Note: the PDK is modified. The flow below ran on ASAP7 with modified .lib files, in which the cells' delays, pin capacitances and power were randomly rescaled. The results are therefore not those of the original ASAP7. The other PDK files (.lef, .gds, wire RC) are unchanged.

## config.mk

```make
export PLATFORM = asap7
export DESIGN_NAME = dac_serial_tx_flat
export DESIGN_NICKNAME = d
export VERILOG_FILES = /design/src/rtl/dac_serial_tx_if.sv /design/src/rtl/dac_serial_tx.sv /design/src/flat_wrapper.sv
export SDC_FILE = /design/constraint.sdc
export NUM_CORES = 1
export LEC_CHECK = 0
export ABC_AREA = 1
export ABC_CLOCK_PERIOD_IN_PS = 290
export BUFFER_PORTS_ARGS = -buffer_cell BUFx4_ASAP7_75t_R
export CAP_MARGIN = 25
export CORE_MARGIN = 2.5
export CORE_UTILIZATION = 55
export CORNER = TC
export DETAILED_ROUTE_END_ITERATION = 16
export PLACE_DENSITY = 0.8
export SYNTH_ARGS = -nofsm -noshare
export SYNTH_HDL_FRONTEND = slang
export SYNTH_SLANG_ARGS = --single-unit
export TC_NLDM_LIB_FILES = /design/modified/asap7sc7p5t_AO_RVT_TT_nldm_211120.lib /design/modified/asap7sc7p5t_INVBUF_RVT_TT_nldm_220122.lib /design/modified/asap7sc7p5t_OA_RVT_TT_nldm_211120.lib /design/modified/asap7sc7p5t_SIMPLE_RVT_TT_nldm_211120.lib /design/modified/asap7sc7p5t_SEQ_RVT_TT_nldm_220123.lib
```

## constraint.sdc

```tcl
# times in ps, capacitances in fF
create_clock -name clk -period 290 [get_ports clk]
set_input_delay 58 -clock clk [delete_from_list [all_inputs] [get_ports clk]]
set_output_delay 58 -clock clk [all_outputs]
set_load 0.5 [all_outputs]
```

## src/rtl/dac_serial_tx_if.sv

```systemverilog
`default_nettype none
// dac_serial_tx_if: start/busy/done handshake and channel words for dac_serial_tx.
// Rev 1.0
interface dac_serial_tx_if #(
  parameter int DATA_W = 12,
  parameter int CMD_W  = 4,
  parameter int N_CH   = 2
);
  logic                   start;
  logic [N_CH*DATA_W-1:0] ch_data;
  logic [N_CH*CMD_W-1:0]  ch_cmd;
  logic                   busy;
  logic                   done;

  modport master (output start, ch_data, ch_cmd, input busy, done);
  modport slave  (input start, ch_data, ch_cmd, output busy, done);
endinterface
`default_nettype wire

```

## src/rtl/dac_serial_tx.sv

```systemverilog
`default_nettype none
// dac_serial_tx: self-clocked serial DAC transmitter sending N_CH {cmd,data} frames per start.
// Rev 1.0
module dac_serial_tx #(
  parameter int DATA_W    = 12,
  parameter int FRAME_W   = 16,
  parameter int N_CH      = 2,
  parameter int CLK_DIV   = 4,
  parameter int GAP_TICKS = 2,
  parameter int MSB_FIRST = 1
) (
  input  wire logic      clk,
  input  wire logic      rst,
  dac_serial_tx_if.slave ctl,
  output logic           sclk,
  output logic           sync_n,
  output logic           sdata
);
  localparam int CMD_W = FRAME_W - DATA_W;
  localparam int DIV_W = (CLK_DIV > 1) ? $clog2(CLK_DIV) : 1;
  localparam int GAP_W = (GAP_TICKS > 1) ? $clog2(GAP_TICKS) : 1;
  localparam int CH_W  = (N_CH > 1) ? $clog2(N_CH) : 1;
  localparam int BIT_W = $clog2(FRAME_W + 1);

  typedef enum logic [2:0] {
    S_IDLE  = 3'd0,
    S_LOAD  = 3'd1,
    S_SHIFT = 3'd2,
    S_GAP   = 3'd3,
    S_DONE  = 3'd4
  } state_t;

  state_t                 state, state_nxt;
  logic [DIV_W-1:0]       div_cnt;
  logic [GAP_W-1:0]       gap_cnt;
  logic [BIT_W-1:0]       bit_cnt;
  logic [CH_W-1:0]        ch_idx, idx_inc;
  logic [N_CH*DATA_W-1:0] sh_data;
  logic [N_CH*CMD_W-1:0]  sh_cmd;
  logic [FRAME_W-1:0]     frm, frm_nxt;
  logic                   tick;

  function automatic logic first_bit(input logic [FRAME_W-1:0] f);
    return (MSB_FIRST != 0) ? f[FRAME_W-1] : f[0];
  endfunction

  assign tick    = (state != S_IDLE) && (div_cnt == DIV_W'(CLK_DIV - 1));
  assign idx_inc = ch_idx + 1'b1;

  always_comb begin
    state_nxt = state;
    frm_nxt   = frm;
    case (state)
      S_IDLE: begin
        if (ctl.start) begin
          state_nxt = S_LOAD;
          frm_nxt   = {ctl.ch_cmd[CMD_W-1:0], ctl.ch_data[DATA_W-1:0]};
        end
      end
      S_LOAD: begin
        if (tick) state_nxt = S_SHIFT;
      end
      S_SHIFT: begin
        // Rising sclk toggle: either move to the next bit or finish the frame
        if (tick && !sclk) begin
          if (bit_cnt == BIT_W'(FRAME_W)) state_nxt = S_GAP;
          else if (MSB_FIRST != 0)        frm_nxt = {frm[FRAME_W-2:0], 1'b0};
          else                            frm_nxt = {1'b0, frm[FRAME_W-1:1]};
        end
      end
      S_GAP: begin
        if (tick && gap_cnt == GAP_W'(GAP_TICKS - 1)) begin
          if (int'(ch_idx) < N_CH - 1) begin
            state_nxt = S_LOAD;
            frm_nxt   = {sh_cmd[int'(idx_inc)*CMD_W +: CMD_W],
                         sh_data[int'(idx_inc)*DATA_W +: DATA_W]};
          end else begin
            state_nxt = S_DONE;
          end
        end
      end
      S_DONE:  state_nxt = S_IDLE;
      default: state_nxt = S_IDLE;
    endcase
  end

  always_ff @(posedge clk or posedge rst) begin
    if (rst) begin
      state     <= S_IDLE;
      div_cnt   <= '0;
      gap_cnt   <= '0;
      bit_cnt   <= '0;
      ch_idx    <= '0;
      sh_data   <= '0;
      sh_cmd    <= '0;
      frm       <= '0;
      sclk      <= 1'b1;
      sync_n    <= 1'b1;
      sdata     <= 1'b0;
      ctl.busy  <= 1'b0;
      ctl.done  <= 1'b0;
    end else begin
      state <= state_nxt;
      frm   <= frm_nxt;

      div_cnt <= (state == S_IDLE || tick) ? '0 : div_cnt + 1'b1;

      if (state == S_IDLE && ctl.start) begin
        sh_data <= ctl.ch_data;
        sh_cmd  <= ctl.ch_cmd;
      end

      if (state_nxt == S_LOAD)                bit_cnt <= '0;
      else if (state == S_SHIFT && tick && sclk) bit_cnt <= bit_cnt + 1'b1;

      if (state != S_GAP) gap_cnt <= '0;
      else if (tick)      gap_cnt <= gap_cnt + 1'b1;

      if (state == S_GAP && state_nxt == S_LOAD)    ch_idx <= idx_inc;
      else if (state == S_DONE || state == S_IDLE) ch_idx <= '0;

      if (state != S_SHIFT) sclk <= 1'b1;
      else if (tick)        sclk <= ~sclk;

      // Outputs are registered from the next state so they never glitch
      sync_n   <= !(state_nxt == S_LOAD || state_nxt == S_SHIFT);
      sdata    <= (state_nxt == S_LOAD || state_nxt == S_SHIFT) ? first_bit(frm_nxt) : 1'b0;
      ctl.busy <= (state_nxt == S_LOAD || state_nxt == S_SHIFT || state_nxt == S_GAP);
      ctl.done <= (state_nxt == S_DONE);
    end
  end
endmodule
`default_nettype wire

```

## src/flat_wrapper.sv

```systemverilog
// flat-port wrapper written by rule: the top's interface ports become plain ports
module dac_serial_tx_flat 
#(
  parameter int DATA_W    = 12,
  parameter int FRAME_W   = 16,
  parameter int N_CH      = 2,
  parameter int CLK_DIV   = 4,
  parameter int GAP_TICKS = 2,
  parameter int MSB_FIRST = 1
)
  (clk, rst, sclk, sync_n, sdata, ctl_start, ctl_ch_data, ctl_ch_cmd, ctl_busy, ctl_done);
  dac_serial_tx_if #(.DATA_W(DATA_W), .CMD_W(4), .N_CH(N_CH)) ctl_i ();
  input  wire logic clk;
  input  wire logic rst;
  output logic sclk;
  output logic sync_n;
  output logic sdata;
  input wire logic [$bits(ctl_i.start)-1:0] ctl_start;
  input wire logic [$bits(ctl_i.ch_data)-1:0] ctl_ch_data;
  input wire logic [$bits(ctl_i.ch_cmd)-1:0] ctl_ch_cmd;
  output wire logic [$bits(ctl_i.busy)-1:0] ctl_busy;
  output wire logic [$bits(ctl_i.done)-1:0] ctl_done;
  assign ctl_i.start = ctl_start;
  assign ctl_i.ch_data = ctl_ch_data;
  assign ctl_i.ch_cmd = ctl_ch_cmd;
  assign ctl_busy = ctl_i.busy;
  assign ctl_done = ctl_i.done;
  dac_serial_tx #(.DATA_W(DATA_W), .FRAME_W(FRAME_W), .N_CH(N_CH), .CLK_DIV(CLK_DIV), .GAP_TICKS(GAP_TICKS), .MSB_FIRST(MSB_FIRST)) u_core (.clk(clk), .rst(rst), .ctl(ctl_i), .sclk(sclk), .sync_n(sync_n), .sdata(sdata));
endmodule
```

## asap7_excerpts/config.mk

```make
# Excerpt of asap7/config.mk
# A value set with ?= is a default, which the design's own settings replace.
export DONT_USE_CELLS          = *x1p*_ASAP7* *xp*_ASAP7*
export DONT_USE_CELLS          += SDF* ICG*
export PLACE_DENSITY ?= 0.60
export MIN_ROUTING_LAYER       ?= M2
export MIN_CLK_ROUTING_LAYER   ?= M4
export MAX_ROUTING_LAYER       ?= M7
```

## asap7_excerpts/tech.lef

```lef
# Excerpt of asap7/lef/asap7_tech_1x_201209.lef
LAYER M1
  TYPE ROUTING ;
  DIRECTION VERTICAL ;
  PITCH 0.036 ;
  WIDTH 0.018 ;
END M1
LAYER M2
  TYPE ROUTING ;
  DIRECTION HORIZONTAL ;
  WIDTH 0.018 ;
  PITCH 0.045 0.036 ;
END M2
LAYER M3
  TYPE ROUTING ;
  DIRECTION VERTICAL ;
  PITCH 0.036 ;
  WIDTH 0.018 ;
END M3
LAYER M4
  TYPE ROUTING ;
  DIRECTION HORIZONTAL ;
  PITCH 0.048 ;
  WIDTH 0.024 ;
END M4
LAYER M5
  TYPE ROUTING ;
  DIRECTION VERTICAL ;
  PITCH 0.048 ;
  WIDTH 0.024 ;
END M5
LAYER M6
  TYPE ROUTING ;
  DIRECTION HORIZONTAL ;
  PITCH 0.064 ;
  WIDTH 0.032 ;
END M6
LAYER M7
  TYPE ROUTING ;
  DIRECTION VERTICAL ;
  PITCH 0.064 ;
  WIDTH 0.032 ;
  TYPE ROUTING ;
  DIRECTION VERTICAL ;
END M7
# Excerpt of asap7/lef/asap7sc7p5t_28_R_1x_220121a.lef
SITE asap7sc7p5t
  CLASS CORE ;
  SIZE 0.054 BY 0.270 ;
END asap7sc7p5t
```

## asap7_excerpts/setRC.tcl

```tcl
# Excerpt of asap7/setRC.tcl
# kohm/um and fF/um, for estimates until the routed wires are extracted.
set_layer_rc -layer M2 -resistance 4.62311E-02 -capacitance 1.84542E-01
set_layer_rc -layer M3 -resistance 3.63251E-02 -capacitance 1.53955E-01
set_layer_rc -layer M4 -resistance 2.03083E-02 -capacitance 1.89434E-01
set_layer_rc -layer M5 -resistance 1.93005E-02 -capacitance 1.71593E-01
set_layer_rc -layer M6 -resistance 1.18619E-02 -capacitance 1.76146E-01
set_layer_rc -layer M7 -resistance 1.25311E-02 -capacitance 1.47030E-01
set_wire_rc -signal -resistance 3.23151E-02 -capacitance 1.73323E-01
set_wire_rc -clock -resistance 5.13971E-02 -capacitance 1.44549E-01
```

## asap7_excerpts/modified/cells.lib

```liberty
/* modified .lib: these are not the original PDK's values */
/* An excerpt, not the whole library; the values are the modified ones that the flow read. Cells:
   for some kinds of gate, the type with the most total area after synthesis of run 1. Some cells of
   the worst setup path after synthesis of run 1 are included. Some of that path's arcs have their
   delay table, with only the index points near the path's slews and loads. Further tables are
   examples, with their first few index points only. All files have the units and conditions of the
   first. Everything else is left out. */
/* /design/modified/asap7sc7p5t_AO_RVT_TT_nldm_211120.lib (modified) */
library (asap7sc7p5t_AO_RVT_TT_nldm_211120) {
  delay_model : table_lookup;
  capacitive_load_unit (1,ff);
  leakage_power_unit : "1pW";
  time_unit : "1ps";
  voltage_unit : "1V";
  nom_voltage : 0.7;
  lu_table_template (delay_template_7x7_x1) {
    variable_1 : input_net_transition;
    variable_2 : total_output_net_capacitance;
  }
  cell (AO21x1_ASAP7_75t_R) {
    area : 0.08748;
    leakage_power () {
      value : 81.2931;
    }
    pin (Y) {
      direction : output;
      function : "(A1 * A2) + (B)";
      timing () {
        related_pin : "A1";
        timing_sense : positive_unate;
        timing_type : combinational;
        cell_rise (delay_template_7x7_x1) {
          index_1 ("5, 10");
          index_2 ("0.72, 1.44, 2.88");
          values ( \
            "14.9774, 17.917, 23.2587", \
            "15.9726, 18.9108, 24.2476" \
          );
        }
      }
    }
    pin (A1) {
      direction : input;
      capacitance : 0.494862;
      rise_capacitance : 0.494862;
      fall_capacitance : 0.487256;
    }
    pin (A2) {
      direction : input;
      capacitance : 0.507318;
      rise_capacitance : 0.507318;
      fall_capacitance : 0.506953;
    }
    pin (B) {
      direction : input;
      capacitance : 0.507956;
      rise_capacitance : 0.502414;
      fall_capacitance : 0.507956;
    }
  }
}
/* /design/modified/asap7sc7p5t_INVBUF_RVT_TT_nldm_220122.lib (modified) */
library (asap7sc7p5t_INVBUF_RVT_TT_nldm_211120) {
  lu_table_template (delay_template_7x7_x1) {
    variable_1 : input_net_transition;
    variable_2 : total_output_net_capacitance;
  }
  cell (BUFx6f_ASAP7_75t_R) {
    area : 0.1458;
    leakage_power () {
      value : 331.51;
    }
    pin (Y) {
      direction : output;
      function : "A";
      timing () {
        related_pin : "A";
        timing_sense : positive_unate;
        timing_type : combinational;
        cell_rise (delay_template_7x7_x1) {
          index_1 ("40, 80, 160");
          index_2 ("5.76, 11.52");
          values ( \
            "24.4716, 28.3304", \
            "30.6937, 34.6196", \
            "38.9716, 43.0974" \
          );
        }
        cell_fall (delay_template_7x7_x1) {
          index_1 ("10, 20, 40");
          index_2 ("5.76, 11.52, 23.04");
          values ( \
            "17.9426, 21.3332, 27.3826", \
            "21.131, 24.522, 30.557", \
            "26.6421, 30.1509, 36.2353" \
          );
        }
      }
    }
    pin (A) {
      direction : input;
      capacitance : 0.890124;
      rise_capacitance : 0.889251;
      fall_capacitance : 0.890124;
    }
  }
  cell (INVx1_ASAP7_75t_R) {
    area : 0.04374;
    leakage_power () {
      value : 42.9734;
    }
    pin (Y) {
      direction : output;
      function : "!A";
      timing () {
        related_pin : "A";
        timing_sense : negative_unate;
        timing_type : combinational;
        cell_rise (delay_template_7x7_x1) {
          index_1 ("5, 10, 20");
          index_2 ("0.72, 1.44, 2.88");
          values ( \
            "4.07522, 5.80634, 9.18954", \
            "5.13262, 6.85338, 10.2146", \
            "6.83999, 9.00847, 12.4871" \
          );
        }
      }
    }
    pin (A) {
      direction : input;
      capacitance : 0.576533;
      rise_capacitance : 0.576533;
      fall_capacitance : 0.576272;
    }
  }
}
/* /design/modified/asap7sc7p5t_OA_RVT_TT_nldm_211120.lib (modified) */
library (asap7sc7p5t_OA_RVT_TT_nldm_211120) {
  lu_table_template (delay_template_7x7_x1) {
    variable_1 : input_net_transition;
    variable_2 : total_output_net_capacitance;
  }
  cell (OAI21x1_ASAP7_75t_R) {
    area : 0.11664;
    leakage_power () {
      value : 169.503;
    }
    pin (Y) {
      direction : output;
      function : "(!A1 * !A2) + (!B)";
      timing () {
        related_pin : "A2";
        timing_sense : negative_unate;
        timing_type : combinational;
        cell_rise (delay_template_7x7_x1) {
          index_1 ("10, 20");
          index_2 ("2.88, 5.76, 11.52");
          values ( \
            "18.1649, 28.2308, 48.2903", \
            "20.5705, 30.6452, 50.6741" \
          );
        }
        cell_fall (delay_template_7x7_x1) {
          index_1 ("10, 20, 40");
          index_2 ("0.72, 1.44");
          values ( \
            "8.23534, 10.1321", \
            "10.0072, 12.1483", \
            "12.6559, 15.2423" \
          );
        }
      }
    }
    pin (A1) {
      direction : input;
      capacitance : 0.94554;
      rise_capacitance : 0.94554;
      fall_capacitance : 0.932493;
    }
    pin (A2) {
      direction : input;
      capacitance : 0.809622;
      rise_capacitance : 0.809622;
      fall_capacitance : 0.809559;
    }
    pin (B) {
      direction : input;
      capacitance : 1.06309;
      rise_capacitance : 1.06127;
      fall_capacitance : 1.06309;
    }
  }
}
/* /design/modified/asap7sc7p5t_SIMPLE_RVT_TT_nldm_211120.lib (modified) */
library (asap7sc7p5t_SIMPLE_RVT_TT_nldm_211120) {
  lu_table_template (delay_template_7x7_x1) {
    variable_1 : input_net_transition;
    variable_2 : total_output_net_capacitance;
  }
  power_lut_template (power_template_7x7_x1) {
    variable_1 : input_transition_time;
    variable_2 : total_output_net_capacitance;
  }
  cell (AND3x1_ASAP7_75t_R) {
    area : 0.08748;
    leakage_power () {
      value : 121.92;
    }
    pin (Y) {
      direction : output;
      function : "(A * B * C)";
    }
    pin (A) {
      direction : input;
      capacitance : 0.448214;
      rise_capacitance : 0.447718;
      fall_capacitance : 0.448214;
    }
    pin (B) {
      direction : input;
      capacitance : 0.420291;
      rise_capacitance : 0.420291;
      fall_capacitance : 0.411237;
    }
    pin (C) {
      direction : input;
      capacitance : 0.41974;
      rise_capacitance : 0.41974;
      fall_capacitance : 0.409851;
    }
  }
  cell (AND4x1_ASAP7_75t_R) {
    area : 0.10206;
    pin (Y) {
      direction : output;
      function : "(A * B * C * D)";
      timing () {
        related_pin : "B";
        timing_sense : positive_unate;
        timing_type : combinational;
        cell_fall (delay_template_7x7_x1) {
          index_1 ("10, 20");
          index_2 ("0.72, 1.44");
          values ( \
            "11.7928, 13.7011", \
            "14.2258, 16.135" \
          );
        }
      }
    }
    pin (A) {
      direction : input;
      capacitance : 0.451911;
      rise_capacitance : 0.451032;
      fall_capacitance : 0.451911;
    }
    pin (B) {
      direction : input;
      capacitance : 0.419916;
      rise_capacitance : 0.419916;
      fall_capacitance : 0.411288;
    }
    pin (C) {
      direction : input;
      capacitance : 0.417471;
      rise_capacitance : 0.417471;
      fall_capacitance : 0.407428;
    }
    pin (D) {
      direction : input;
      capacitance : 0.431512;
      rise_capacitance : 0.431512;
      fall_capacitance : 0.42165;
    }
  }
  cell (NAND2x1_ASAP7_75t_R) {
    area : 0.08748;
    leakage_power () {
      value : 59.3031;
    }
    pin (Y) {
      direction : output;
      function : "(!A) + (!B)";
      timing () {
        related_pin : "B";
        timing_sense : negative_unate;
        timing_type : combinational;
        cell_rise (delay_template_7x7_x1) {
          index_1 ("10, 20");
          index_2 ("0.72, 1.44, 2.88");
          values ( \
            "6.91016, 8.95465, 12.9488", \
            "9.04971, 11.4103, 15.403" \
          );
        }
      }
      internal_power () {
        related_pin : "B";
        rise_power (power_template_7x7_x1) {
          index_1 ("5, 10");
          index_2 ("0.72, 1.44");
          values ( \
            "0.158994, 0.165319", \
            "0.152739, 0.157694" \
          );
        }
      }
    }
    pin (A) {
      direction : input;
      capacitance : 0.81195;
      rise_capacitance : 0.81195;
      fall_capacitance : 0.782256;
    }
    pin (B) {
      direction : input;
      capacitance : 0.812071;
      rise_capacitance : 0.810851;
      fall_capacitance : 0.812071;
    }
  }
  cell (NOR2x1_ASAP7_75t_R) {
    area : 0.08748;
    leakage_power () {
      value : 49.2377;
    }
    pin (Y) {
      direction : output;
      function : "(!A * !B)";
      timing () {
        related_pin : "A";
        timing_sense : negative_unate;
        timing_type : combinational;
        cell_rise (delay_template_7x7_x1) {
          index_1 ("5, 10, 20");
          index_2 ("0.72, 1.44, 2.88");
          values ( \
            "6.36236, 8.28569, 12.0747", \
            "7.39311, 9.33163, 13.1403", \
            "9.02966, 11.1867, 15.0158" \
          );
        }
      }
      internal_power () {
        related_pin : "B";
        rise_power (power_template_7x7_x1) {
          index_1 ("5, 10, 20");
          index_2 ("0.72, 1.44");
          values ( \
            "0.257732, 0.262783", \
            "0.24956, 0.257333", \
            "0.24395, 0.248091" \
          );
        }
      }
    }
    pin (A) {
      direction : input;
      capacitance : 0.961306;
      rise_capacitance : 0.925193;
      fall_capacitance : 0.961306;
    }
    pin (B) {
      direction : input;
      capacitance : 0.976493;
      rise_capacitance : 0.976493;
      fall_capacitance : 0.974122;
    }
  }
  cell (OR4x1_ASAP7_75t_R) {
    area : 0.10206;
    leakage_power () {
      value : 74.6146;
    }
    pin (Y) {
      direction : output;
      function : "(A) + (B) + (C) + (D)";
      timing () {
        related_pin : "A";
        timing_sense : positive_unate;
        timing_type : combinational;
        cell_rise (delay_template_7x7_x1) {
          index_1 ("5, 10, 20");
          index_2 ("0.72, 1.44");
          values ( \
            "8.77272, 10.7654", \
            "9.87441, 11.8577", \
            "11.7691, 13.7535" \
          );
        }
      }
    }
    pin (A) {
      direction : input;
      capacitance : 0.620022;
      rise_capacitance : 0.620022;
      fall_capacitance : 0.616198;
    }
    pin (B) {
      direction : input;
      capacitance : 0.573929;
      rise_capacitance : 0.562717;
      fall_capacitance : 0.573929;
    }
    pin (C) {
      direction : input;
      capacitance : 0.569688;
      rise_capacitance : 0.55851;
      fall_capacitance : 0.569688;
    }
    pin (D) {
      direction : input;
      capacitance : 0.589921;
      rise_capacitance : 0.576984;
      fall_capacitance : 0.589921;
    }
  }
  cell (TIEHIx1_ASAP7_75t_R) {
    area : 0.04374;
    leakage_power () {
      value : 1.09604;
    }
    pin (H) {
      direction : output;
      function : "1";
    }
  }
  cell (XOR2x2_ASAP7_75t_R) {
    area : 0.16038;
    leakage_power () {
      value : 167.506;
    }
    pin (Y) {
      direction : output;
      function : "(A * !B) + (!A * B)";
      timing () {
        related_pin : "A";
        timing_sense : positive_unate;
        timing_type : combinational;
        when : "!B";
        cell_rise (delay_template_7x7_x1) {
          index_1 ("5, 10");
          index_2 ("1.44, 2.88, 5.76");
          values ( \
            "14.1104, 16.5034, 20.6047", \
            "14.8493, 17.2407, 21.3419" \
          );
        }
      }
    }
    pin (A) {
      direction : input;
      capacitance : 0.985296;
      rise_capacitance : 0.897887;
      fall_capacitance : 0.985296;
    }
    pin (B) {
      direction : input;
      capacitance : 1.04007;
      rise_capacitance : 1.04007;
      fall_capacitance : 1.03184;
    }
  }
}
/* /design/modified/asap7sc7p5t_SEQ_RVT_TT_nldm_220123.lib (modified) */
library (asap7sc7p5t_SEQ_RVT_TT_nldm_220123) {
  lu_table_template (delay_template_7x7) {
    variable_1 : input_net_transition;
    variable_2 : total_output_net_capacitance;
  }
  power_lut_template (passive_power_template_7x1) {
    variable_1 : input_transition_time;
  }
  cell (DFFASRHQNx1_ASAP7_75t_R) {
    area : 0.37908;
    leakage_power () {
      value : 201.988;
    }
    pin (QN) {
      direction : output;
      function : "IQN";
      timing () {
        related_pin : "CLK";
        timing_sense : non_unate;
        timing_type : rising_edge;
        cell_fall (delay_template_7x7) {
          index_1 ("5, 10");
          index_2 ("0.72, 1.44, 2.88");
          values ( \
            "33.4824, 37.2051, 43.0183", \
            "34.5778, 38.3091, 44.1251" \
          );
        }
      }
    }
    pin (CLK) {
      direction : input;
      capacitance : 0.347174;
      rise_capacitance : 0.347174;
      fall_capacitance : 0.345822;
      internal_power () {
        when : "(!D * !RESETN * !SETN * !QN)";
        rise_power (passive_power_template_7x1) {
          index_1 ("5, 10");
          values ( \
            "0.245653, 0.242979" \
          );
        }
      }
    }
    pin (D) {
      direction : input;
      capacitance : 0.421259;
      rise_capacitance : 0.421259;
      fall_capacitance : 0.419066;
    }
    pin (RESETN) {
      direction : input;
      capacitance : 0.554842;
      rise_capacitance : 0.554842;
      fall_capacitance : 0.552993;
    }
    pin (SETN) {
      direction : input;
      capacitance : 0.809588;
      rise_capacitance : 0.80793;
      fall_capacitance : 0.809588;
    }
    ff (IQN,IQNN) {
      clear : "!SETN";
      clocked_on : "CLK";
      next_state : "!D";
      preset : "!RESETN";
    }
  }
}
```

(results with the modified .lib)
# Word level (Yosys, flattened, before mapping)
# Index checks and enable logic that the tools add are counted.
# op_classes
addsub	4
n_mul	1
magnitude_cmp	1
eq_ne	17
n_shift	2
muxes	23
n_bitwise	1
n_reduce_logical	21
# ops
cell	count
16-bit 2-to-1 mux	5
16-bit case mux with 3 select lines	1
24-bit by 32-bit indexed part select with 12-bit output	1
3-bit 2-to-1 mux	6
3-bit by 2-bit == test with 1-bit output, second input constant	4
3-bit case mux with 4 select lines	1
5-bit 2-to-1 mux	2
2-bit nonzero test	4
8-bit by 4-bit indexed part select with 4-bit output	1
1-bit logical AND	7
1-bit 2-to-1 mux	7
3-bit by 1-bit == test with 1-bit output, second input constant	2
3-bit == test, second input constant	2
2-bit by 1-bit != test with 1-bit output, second input constant	3
3-bit by 2-bit != test with 1-bit output, second input constant	2
6-bit AND reduction	1
3-bit nonzero test	2
5-bit by 1-bit adder with 5-bit output, second input constant	1
5-bit == test, second input constant	1
1-bit logical OR	4
2-bit != test, second input constant	2
3-bit logical NOT	1
1-bit by 2-bit multiplier with 3-bit output, second input constant	1
1-bit adder, second input constant	2
6 further kinds	7
# totals
reg_bits	65
inputBits	35
output_inout_bits	5
elab_cells	84

# Longest topological paths before layout
# Gate-level depths: netlist of run 1.
# depth
word_depth	8
ltp_mapped	11
mapped_depth_nobuf	10

# Worst setup path before layout of run 1
# Ideal clock, no wire load.
# synth_timing
path_kind	register to register
from	register u_core.state[1]
to	register u_core.frm[14]
setup_time_ps	11.9
arrival_ps	165.2
t_required_ps	278.1
slack_ps	112.9
path_stages_with_launch	8
n_path_buf	3
synth_period_minus_slack_ps	177.1
cell_sequence	DFFASRHQNx1 -> BUFx6f -> AND4x1 -> BUFx3 -> OAI21x1 -> BUFx6f -> OAI21x1 -> NAND2x1
# synth_between
elab_chain_cells	5
word_cells_on_any_way	15
classes_between	7 x eq/ne; 1 x mux; 7 x reduce/logical
# synth_lines
item	line_no	rtl
start: declaration	dac_serial_tx.sv:33	state_t state, state_nxt;
start signal: assignment	dac_serial_tx.sv:103	state <= state_nxt;
3-bit nonzero test	dac_serial_tx.sv:47	assign tick = (state != S_IDLE) && (div_cnt == DIV_W'(CLK_DIV - 1));
1-bit logical AND	dac_serial_tx.sv:47	
1-bit logical AND (on tied branches)	dac_serial_tx.sv:65, dac_serial_tx.sv:72	
2-bit by 1-bit != test with 1-bit output (no line)	n/a	
6-bit AND reduction (no line)	n/a	
end signal: assignment	dac_serial_tx.sv:104	frm <= frm_nxt;
end: declaration	dac_serial_tx.sv:40	logic [FRAME_W-1:0] frm, frm_nxt;
# Parallel ways exist; a longest one is shown, timed or not.
# A chain may end at the register's enable or synchronous reset.

# Worst setup path in the final report of run 1
# layout_timing
from	register u_core.state[1]
to	register u_core.frm[1]
# The elaborated chain is that of the path after synthesis.

# Cells and area after synthesis of run 1, for the excerpt's cell types
# synth_cells_by_type
cell_type	count	area_um2
DFFASRHQNx1	48	18.196
NOR2x1	59	5.161
NAND2x1	44	3.849
OAI21x1	28	3.266
INVx1	40	1.750
AO21x1	19	1.662
BUFx6f	5	0.729
XOR2x2	4	0.642
OR4x1	5	0.510
AND3x1	2	0.175
AND4x1	1	0.102
TIEHIx1	1	0.044
types not in the excerpt (18)	53	6.488
all cells	309	42.574

# Slew, load and delay along the worst setup path after synthesis of run 1
# Ideal clock, no wire load.
# synth_launch
path_kind	register to register
launch_clk_at_ps	0.0
# synth_path_arcs
cell_type	arc	edge_in_out	in_slew_ps	output_load_fF	cell_delay_ps	out_arrival_ps
DFFASRHQNx1	CLK to QN	rise to fall	0.0	2.74	41.4	41.4
BUFx6f	A to Y	fall to fall	23.8	6.96	22.9	64.3
AND4x1	B to Y	fall to fall	11.6	0.47	11.5	75.8
BUFx3	A to Y	fall to fall	5.0	5.71	20.3	96.1
OAI21x1	A2 to Y	fall to rise	15.6	4.94	26.7	122.8
BUFx6f	A to Y	rise to rise	44.8	8.10	26.8	149.6
OAI21x1	A2 to Y	rise to fall	15.4	0.81	9.5	159.0
NAND2x1	B to Y	fall to rise	10.6	0.42	6.2	165.2
# synth_capture
arrival_ps	165.2
t_required_ps	278.1
slack_ps	112.9

(results with the modified .lib)
==> impl_results.md, run 1 <==
* Post-CTS Setup Repair Bufs at 0
* Drt pass-1 iters at 2
* Total global-route track usage at under 10%
* Total die area at 190 µm²
* Die Y at between 10 and 15 µm
* Final worst-path cycle share at slightly above 70%
* Minimum clock period at ~210 ps
* Worst R2R Path Depth at 6
* Critical path depth in cells at 6
* Slew @ Worst Pin at ~130 ps
* Gpl congestion at between 0.5 and 0.6
* CTS Buffer Depth at 2
* Initial core utilization at between 50% and 60%
* Layout Nets at around 420
* Cell Area, Synth at between 40 and 50 µm²
* Mapped Cells at between 300 and 400
* Max Clock Freq at ~4.8 GHz
* Largest net degree at the start of global routing at 44
* Rows at 31
* Die Width at 13.8 µm
* # IOs at 40
* CP max FO at 43
* Ys flop type: DFFASRHQNx1
* Worst Path Required at 325 ps
* Post_cts resized at 0
* Port Buffers at 39
* Grt M3 use at 7.87%
* ANT nets after route at 0
* Final clock skew at between 4 and 5 ps
* CTS root buf: BUFx2
* Crit-path cells: AND4x1, BUFx6f, INVx1, OAI22x1, NOR2x1, NAND2x1
* Layout cell share with drive strength beyond 1 at about a fifth
* Count of hold-fix buffers inserted at cts at 0
* Fin. max-slew vios at 0
* TritonCTS clock tree: built
* Vias in the first global route at about 2,500
* Arrival @ worst endpoint at between 200 and 250 ps
* FF+latch count, synth at 48
* Max cap viols at 0
* Critical Path Start Type: flop
* Crit. End Element: flop
* Max incr delay on CP at between 60 and 70 ps
* Slowest CP cell: DFFASRHQNx1
* Top-count cell post-synth: NOR2x1
* RR Endpoint: u_core.frm[1]$_DFFE_PP0P_
* Pwr Density at roughly 4600 mW/mm²
* WP buf/inv at 2
* Total gr overflow at 0
* Final wirelength at 737 µm
* Cts bufs inserted at 5
* Antenna cells at 0
* Area Growth Syn to Fin at 16.7%
* Worst R2R Start: u_core.state[1]$_DFF_PP0_
* Clock transition at path regs at between 30 and 40 ps
* M4 GRT Util at 1.66%
* DR vias/cell at 5.95
* Synth top area share at 42.7%
* CP Capture Point: u_core.frm[1]$_DFFE_PP0P_
* Final instance area at between 40 and 50 µm²
* Final core occ at between 60% and 70%
* Netlist cell types at 30
* Peak supply drop at about 1500 µV
* Clk sinks at 48
* Routed vias at approximately 2,700
* Async set-reset flop share out of synthesis at 100%
* Commonest cells post-synth: 59 x NOR2x1, 48 x DFFASRHQNx1, 44 x NAND2x1
* Setup violations, final at 0
* Area after DPL at slightly below 50 µm²
* Rel. slew slack at approximately three fifths
* Hold Vio Cnt, Final at 0
* Area leader, netlist: DFFASRHQNx1
* First-pass GRT wire length at around 1.2 mm
* Synthesized area per cell at 0.138 µm²
* DRT iter0 DRCs at 69
* Core ar. at between 70 and 80 µm²
* CP startpoint: u_core.state[1]$_DFF_PP0_
* Synth area leaders: DFFASRHQNx1 43%, NOR2x1 12%, NAND2x1 9.0%, OAI21x1 7.7%, INVx1 4.1%
* RSZ-0062 raised after global routing: false
* Reg2Reg Setup Slack at between 80 and 90 ps
* Total negative slack at 0 ps
* Status: completed
* Post-DP HPWL at 582 µm
* M2 global-route usage at 11.6%
* Final Power at roughly 230 µW
* Gr busiest metal: M2
* Pleak at approximately 0.033 µW
* CTS HTree Levels at 2
* Yosys warning count at 1
* Wire per inst at around 1.6 µm
* # DRC at 0
* Worst-Skew Late Latency at 47 ps
* Crit Path Class: flop to flop
* Sequential area share after synthesis at approximately 43%
* CP delay by family, top: flip-flops
* Hold WC Path Type: input pin to async pin
## worst min-delay path by stage
stage,end,startpoint,slack [ps],depth (start not counted)
after CTS,u_core.frm[0]$_DFFE_PP0P_,ctl_ch_data[0],32,3
after detailed placement,u_core.frm[14]$_DFFE_PP0P_,u_core.frm[14]$_DFFE_PP0P_,41,3
after floorplan,u_core.frm[14]$_DFFE_PP0P_,u_core.frm[14]$_DFFE_PP0P_,39,3
after global routing,u_core.frm[0]$_DFFE_PP0P_,ctl_ch_data[0],29,3
final,u_core.bit_cnt[4]$_DFFE_PP0P_,rst,33,2
after global placement,u_core.frm[14]$_DFFE_PP0P_,u_core.frm[14]$_DFFE_PP0P_,41,3
## routing by layer
metal	routed length [µm]	vias to the layer above
M7	0	-
M6	0	0
M5	46	0
M4	69	32
M3	314	148
M2	306	1440
M1	-	1062
## per-stage QoR
step	setup WS [ps]	instances	hold slack, ps
2_1_floorplan	113	356	39.1
3_3_place_gp	74.2	443	40.9
3_5_place_dp	72.3	443	40.7
4_1_cts	77.9	451	31.8
5_1_grt	72.3	451	29.4
6_report	81.0	451	32.7
## report_power, final
part	total, µW	switching, µW	internal [µW]	leakage (µW)
sequential	134	0	134	0.00624
clock	75.2	53.0	22.2	0.000537
combinational	18.0	9.25	8.76	0.0261
## registers in the layout, indices dropped and copies added (netlist names)
name,count
u_core.sdata,1
u_core.ch_idx,1
u_core.sclk,1
u_core.gap_cnt,1
u_core.sync_n,1
u_core.ctl.done,1
u_core.sh_cmd,4
u_core.frm,16
u_core.bit_cnt,5
u_core.ctl.busy,1
u_core.div_cnt,2
u_core.state,2
u_core.sh_data,12
## layout by cell type (no fill, tap or decap), types with 6 or more instances in the layout
master	count
TIEHIx1	48
OAI21x1	28
DFFASRHQNx1	48
NOR2x1	59
BUFx4	39
AO21x1	19
NOR2x2	6
INVx1	40
NAND2x1	44
## cell families (layout without fill, tap and decap cells)
group / after synthesis / in the layout / share of synthesized area [%]
AOI/OAI and AO/OA: 57 / 57 / 14.7
and+or+nand+nor: 137 / 137 / 32.0
xor gates and xnor gates: 5 / 5 / 1.88
other: 1 / 48 / 0.103
buffers and inverters: 61 / 94 / 8.60
DFF: 48 / 48 / 42.7
## final cells by class
cell class / instances / area (µm²)
clock buffers: 6 / 0.481
clock inverters: 2 / 0.160
fillers: 417 / 23.5
inverters: 45 / 2.07
multi-input cells: 199 / 20.7
flip-flops and latches: 48 / 18.2
well taps: 62 / 1.81
tie cells: 48 / 2.10
repair buffers: 41 / 4.21
Power figures use the tool's default switching activity.
==> run 2: changes to the inputs <==
--- a/config.mk
+++ b/config.mk
@@ -5,8 +5,8 @@
 export SDC_FILE = /design/constraint.sdc
 export NUM_CORES = 1
 export LEC_CHECK = 0
-export ABC_AREA = 1
-export ABC_CLOCK_PERIOD_IN_PS = 290
+export ABC_AREA = 0
+export ABC_CLOCK_PERIOD_IN_PS = 220
 export BUFFER_PORTS_ARGS = -buffer_cell BUFx4_ASAP7_75t_R
 export CAP_MARGIN = 25
 export CORE_MARGIN = 2.5
==> constraint.sdc (replaced) <==
# times in ps, capacitances in fF
create_clock -name clk -period 220 [get_ports clk]
set_input_delay 44 -clock clk [delete_from_list [all_inputs] [get_ports clk]]
set_output_delay 44 -clock clk [all_outputs]
set_load 0.5 [all_outputs]
(results with the modified .lib)
==> run 2 against run 1 <==
  * Power grew to 5.5 times the previous value
  * Die area shrank 5.9%
  * Combinational power grew to 35 times the previous value
  * Flip-flop and latch count unchanged
  * Global-route usage up 0.44 points
  * Register-to-register slack lost 78 ps
  * Sequential share of layout area up 2.3 points
  * Fmax shrank 3.7%
==> impl_results.md, run 2 <==
* Status: completed
* Core ar. at 67.4 µm²
* Cts bufs inserted at 5
* Routed vias at 2,759
* Die Y at approximately 13 µm
* Gpl congestion at roughly 0.56
* Max cap viols at 0
* Worst R2R Start: u_core.div_cnt[0]$_DFF_PP0_
* TritonCTS clock tree: built
* Worst Path Required at around 250 ps
* Final Power at about 1300 µW
* Max reg flops at 16
* CP max FO at 17
* Reg2Reg Setup Slack at 3 ps
* RSZ-0062 raised after global routing: false
* Total negative slack at 0 ps
* Sequential area share after synthesis at between 40 and 50%
* M4 WL at 94 µm
* Wl on M2 at 277 µm
* Clock transition at path regs at between 30 and 40 ps
* Pwr Density at between 20,000 and 30,000 mW/mm²
* Top-count cell post-synth: DFFASRHQNx1
* Layout Nets at approximately 380
* CP startpoint: u_core.div_cnt[0]$_DFF_PP0_
* Max incr delay on CP at about 57 ps
* Fill cell instance count of the final layout at ~360
* Async set-reset flop share out of synthesis at 100%
* Total global-route track usage at 5.21%
* Critical Path Start Type: flop
* Antenna cells at 0
* CTS Buffer Depth at 2
* Worst R2R Path Depth at 5
* Crit. End Element: flop
* Minimum clock period at between 200 and 250 ps
* Synth area leaders: DFFASRHQNx1 47%, NAND2x1 5.7%, OA33x2 5.3%, OA21x2 5.3%, OA211x2 4.8%
* Synthesized area per cell at 0.151 µm²
* Clk sinks at 48
* Final clock skew at about 4 ps
* # DRC at 0
* Rows at 30
* Count of hold-fix buffers inserted at cts at 0
* Die Width at around 13 µm
* Wire per inst at around 1.9 µm
* First-pass GRT wire length at between 1 and 1.5 mm
* Layout cell share with drive strength beyond 1 at a little over two fifths
* DRT iter0 DRCs at approximately 160
* Slowest CP cell: DFFASRHQNx1
* Arrival @ worst endpoint at between 200 and 300 ps
* Wire length on M3 at ~360 µm
* Mapped Cells at ~260
* Drt pass-1 iters at 4
* Max Clock Freq at 4.61 GHz
* Slew @ Worst Pin at around 90 ps
* Ys flop type: DFFASRHQNx1
* Hold WC Path Type: input pin to async pin
* RR Endpoint: u_core.frm[8]$_DFFE_PP0P_
* Fin. max-slew vios at 0
* Port Buffers at 39
* CTS HTree Levels at 2
* Initial core utilization at approximately 57%
* FF+latch count, synth at 48
* Pleak at roughly 0.030 µW
* Cell Area, Synth at a little under 40 µm²
* Total die area at around 180 µm²
* ANT nets after route at 0
* Crit-path cells: OR2x6, AO211x2, BUFx6f, AO221x2, AOI21x1
* Final wirelength at 771 µm
* Area Growth Syn to Fin at 21.0%
* Total gr overflow at 0
* Post-DP HPWL at between 500 and 600 µm
* DR vias/cell at about 7
* CTS root buf: BUFx2
* Setup violations, final at 0
* CP Capture Point: u_core.frm[8]$_DFFE_PP0P_
* Worst-Skew Late Latency at 48 ps
* Commonest cells post-synth: 48 x DFFASRHQNx1, 29 x INVx1, 25 x NAND2x1
* Synth top area share at between 40 and 50%
* Netlist cell types at 36
* Most frequent cells in the layout: 48 x DFFASRHQNx1, 48 x TIEHIx1, 39 x BUFx4
* Largest net degree at the start of global routing at 31
* Area leader, netlist: DFFASRHQNx1
* Biggest register: u_core.frm
* Final worst-path cycle share at a little over nine tenths
* Vias in the first global route at roughly 2,500
* # IOs at 40
* Peak supply drop at ~6500 µV
* Crit Path Class: flop to flop
* Largest registers: u_core.frm: 16 flops, u_core.sh_data: 12 flops, u_core.bit_cnt: 5 flops
* Hold Vio Cnt, Final at 0
* Rel. slew slack at 72.2%
* Yosys warning count at 1
run 2: cell count changes after synthesis, moves of 16 or more:
cell     before  now
NAND2x1      44   25
NOR2x1       59    1
OA211x2       0   16
OA21x2        2   20
OAI21x1      28    3
OR2x2         1   18
run 2: what timing repair did:
action | in CTS | in global routing
setup buffers | 1 | 3
gates cloned | 0 | 0
gates resized for setup | 0 | 2
setup endpoints to repair | 14 | 16
endpoints found under the hold margin | 0 | 0
run 2: worst min path at each step:
stage                                      to  slack (ps)  depth (start not counted)
2_1_floorplan       u_core.frm[1]$_DFFE_PP0P_          35                          1
3_3_place_gp        u_core.frm[8]$_DFFE_PP0P_          36                          1
3_5_place_dp        u_core.frm[7]$_DFFE_PP0P_          37                          1
4_1_cts        u_core.sh_data[12]$_DFFE_PP0P_          20                          2
5_1_grt        u_core.sh_data[20]$_DFFE_PP0P_          18                          2
6_report       u_core.sh_data[12]$_DFFE_PP0P_          19                          2
run 2: through the flow:
| stage | util (%) | setup WS, ps | instance area (µm²) | std cells | hold WS [ps] |
|---|---|---|---|---|---|
| after floorplan | - | 12.0 | 40.7 | 303 | 35.3 |
| after global placement | 67.3 | -8.80 | 45.3 | 392 | 36.3 |
| after detailed placement | 67.3 | -11.1 | 45.3 | 392 | 36.8 |
| after CTS | 68.9 | 2.04 | 46.4 | 401 | 19.5 |
| after global routing | 69.5 | 0.755 | 46.8 | 404 | 17.7 |
| final | 69.5 | 3.06 | 46.8 | 404 | 19.1 |
run 2: cell type report:
cell class / instances / area (µm²) / area share (%)
timing repair buffer: 52 / 5.29 / 11.3
tap: 60 / 1.75 / 3.74
sequential: 48 / 18.2 / 38.9
clock buffer: 7 / 0.889 / 1.90
tie: 48 / 2.10 / 4.49
multi-input combinational: 158 / 17.1 / 36.6
inverter: 30 / 1.34 / 2.87
clock inverter: 1 / 0.0875 / 0.187
run 2: layer usage:
metal  up-vias  part of all wire, %  track usage (%)
M5           0                  4.7             1.78
M1        1024                    -                -
M2        1487                   36             11.4
M3         209                   47             10.1
M4          39                   12             2.12
M6           0                    0                0
M7           -                    0                0
run 2: logic make-up after synthesis:
| logic type | synth area share [%] |
|---|---|
| AOI/OAI and AO/OA | 24.7 |
| and+or+nand+nor | 18.2 |
| buffers and inverters | 8.63 |
| DFF | 47.0 |
| xor gates and xnor gates | 1.24 |
| other | 0.113 |
run 2: worst max-delay path, delay by kind of cell, from the launching register on:
kind | cells | cell delay (ps)
and+or+nand+nor | 1 | 23
AOI/OAI and AO/OA | 3 | 97
buffers and inverters | 1 | 21
DFF | 1 | 57
run 2: report_power, final:
group	leakage [µW]	internal (µW)	switching [µW]	total (µW)
sequential	0.00594	395	94.9	490
clock	0.00103	56.2	71.4	128
combinational	0.0230	353	282	635
total	0.0300	804	448	1250
==> run 3: changes to the inputs <==
--- a/config.mk
+++ b/config.mk
@@ -7,7 +7,7 @@
 export LEC_CHECK = 0
 export ABC_AREA = 0
 export ABC_CLOCK_PERIOD_IN_PS = 220
-export BUFFER_PORTS_ARGS = -buffer_cell BUFx4_ASAP7_75t_R
+export BUFFER_PORTS_ARGS = -buffer_cell BUFx2_ASAP7_75t_R
 export CAP_MARGIN = 25
 export CORE_MARGIN = 2.5
 export CORE_UTILIZATION = 55
(results with the modified .lib)
==> run 3 against run 2 <==
  * Non-clock buffer count grew 2
  * Largest power group unchanged
  * Die area is the same
  * First-iteration DRC count shrank 17%
  * Fmax grew 1.0%
  * Combinational power grew 1%
  * Via count shrank 1.8%
  * Utilization shrank 2.0 points
  * Hold slack lost 5.9 ps
  * Highest routed layer unchanged
  * Sequential power shrank 1%
  * Cell count grew 0.50%
  * Sequential share of layout area grew 1.1 points
==> impl_results.md, run 3 (same netlist as run 2, synthesis figures left out) <==
* Grt M3 use at under 10%
* Gr busiest metal: M2
* Max incr delay on CP at roughly 52 ps
* RSZ-0062 raised after global routing: false
* Layout cell share with drive strength beyond 1 at between 40% and 50%
* Max Clock Freq at ~4.7 GHz
* Peak supply drop at approximately 6600 µV
* DRT iter0 DRCs at approximately 130
* DR vias/cell at 6.67
* CP delay by family, top: compound AO/OA/AOI/OAI gates
* Sequential share of power at 39.6%
* Setup violations, final at 0
* Hold WC Path Type: input pin to async pin
* Wire per inst at roughly 1.8 µm
* Crit-path cells: INVx1, OR3x1, OA33x2, OA211x2, AOI21x1
* Gpl congestion at approximately 0.57
* Largest registers: u_core.frm: 16 flops, u_core.sh_data: 12 flops, u_core.bit_cnt: 5 flops
* RR Endpoint: u_core.frm[9]$_DFFE_PP0P_
* Pleak at ~0.028 µW
* Cts bufs inserted at 5
* Rel. slew slack at around three quarters
* Worst Path Required at between 200 and 300 ps
* Wl on M2 at roughly 290 µm
* Switch Pwr at approximately 440 µW
* Final WS setup at ~5.2 ps
* Max cap viols at 0
* Crit. End Element: flop
* Port Buffers at 39
* Final worst-path cycle share at a little over nine tenths
* Post-DP HPWL at roughly 570 µm
* CP max FO at 17
* # IOs at 40
* Routed vias at ~2,700
* CTS Buffer Depth at 2
* Most frequent cells in the layout: 48 x DFFASRHQNx1, 48 x TIEHIx1, 44 x BUFx2
* Drt pass-1 iters at 4
* Total die area at between 150 and 200 µm²
* Pre-CTS setup slack at -2.93 ps
* TritonCTS clock tree: built
* Clock transition at path regs at approximately 33 ps
* Biggest register: u_core.frm
* Pint at approximately 800 µW
* Status: completed
* Fin. max-slew vios at 0
* Antenna cells at 0
* Final clock skew at just under 5 ps
* M4 GRT Util at about 2.1%
* ANT nets after route at 0
* Worst R2R Start: u_core.state[0]$_DFF_PP0_
* Clk sinks at 48
* Final core occ at ~68%
* # DRC at 0
* CTS HTree Levels at 2
* Switch share at 36.3%
* Slew @ Worst Pin at between 80 and 90 ps
* WP buf/inv at 1
* Die Width at between 10 and 15 µm
* Vias in the first global route at 2,428
* Initial core utilization at 57.4%
* Crit Path Class: flop to flop
* Area Growth Syn to Fin at 17.6%
* Total gr overflow at 0
* Arrival @ worst endpoint at around 250 ps
* Max reg flops at 16
* Layout Nets at 380
* Worst R2R Path Depth at 5
* First-pass GRT wire length at 1.20 mm
* M4 WL at 98 µm
* CTS root buf: BUFx2
* Post_cts resized at 0
* Comb power frac at a little over half
* Total global-route track usage at 5.06%
* Minimum clock period at around 210 ps
* Critical Path Start Type: flop
* Worst-Skew Late Latency at ~46 ps
* Core ar. at a little under 70 µm²
* Die Y at approximately 13 µm
* Hold Vio Cnt, Final at 0
* Rows at 30
* Final Hold Slack at 13.2 ps
* M2 global-route usage at between 10% and 20%
* Wire length on M3 at about 330 µm
* Clock power share at around 7.7%
* Final wirelength at around 750 µm
* Slowest CP cell: DFFASRHQNx1
* Reg2Reg Setup Slack at about 5.2 ps
* Largest net degree at the start of global routing at 36
* Pwr Density at about 27,000 mW/mm²
[run 3: cell count changes in the layout (fill, tap and decap cells not counted)]
cell,before,now
INVx4,1,0
INVx2,0,2
BUFx2,5,44
BUFx3,10,11
OR2x4,2,1
BUFx4,39,0
OR3x2,1,0
OR3x1,8,9
OR2x2,17,18
BUFx4f,0,1
BUFx6f,3,4
BUFx12f,2,0
[run 3: through the flow]
step	setup TNS (ps)	power [µW]	cells	instance area (µm²)
floorplan	0	1060	303	40.7
global placement	-0.310	1100	394	44.4
detailed placement	-19.3	1110	394	44.4
CTS	0	1220	406	45.5
global route	0	1260	406	45.5
finish	0	1220	406	45.5
[run 3: worst max path at each step]
stage                                              from                          to  cells past startpoint
final                         u_core.state[0]$_DFF_PP0_   u_core.frm[9]$_DFFE_PP0P_                      5
after global routing          u_core.state[0]$_DFF_PP0_  u_core.frm[10]$_DFFE_PP0P_                      5
after CTS                   u_core.div_cnt[1]$_DFF_PP0_  u_core.frm[10]$_DFFE_PP0P_                      7
after detailed placement    u_core.div_cnt[0]$_DFF_PP0_  u_core.frm[10]$_DFFE_PP0P_                      6
after global placement      u_core.div_cnt[0]$_DFF_PP0_   u_core.frm[9]$_DFFE_PP0P_                      6
after floorplan           u_core.bit_cnt[1]$_DFFE_PP0P_  u_core.frm[14]$_DFFE_PP0P_                      6
[run 3: area by class of cell]
type	instances	area (µm²)
Fill cell	356	21.9
Sequential cell	48	18.2
Multi-Input combinational cell	158	17.1
Timing Repair Buffer	54	4.39
Tie cell	48	2.10
Tap cell	60	1.75
Inverter	30	1.34
Clock buffer	6	0.481
Clock inverter	2	0.117
[run 3: routing by layer]
layer | part of all wire [%] | up-vias
M5 | 4.9 | 0
M7 | 0 | -
M3 | 44 | 199
M1 | - | 1028
M2 | 38 | 1459
M4 | 13 | 22
M6 | 0 | 0
[run 3: repair_timing]
action                                  4_1_cts  5_1_grt
hold buffers                                  0        0
setup buffers                                 4        0
endpoints found under the setup margin       14        0
[run 3: power by group through the flow]
stage,registers [µW],logic [µW],clock network (µW)
after global routing,489,674,101
after global placement,493,607,0
final,483,642,93.8
after detailed placement,496,617,0
after CTS,481,641,94.3
after floorplan,470,590,0
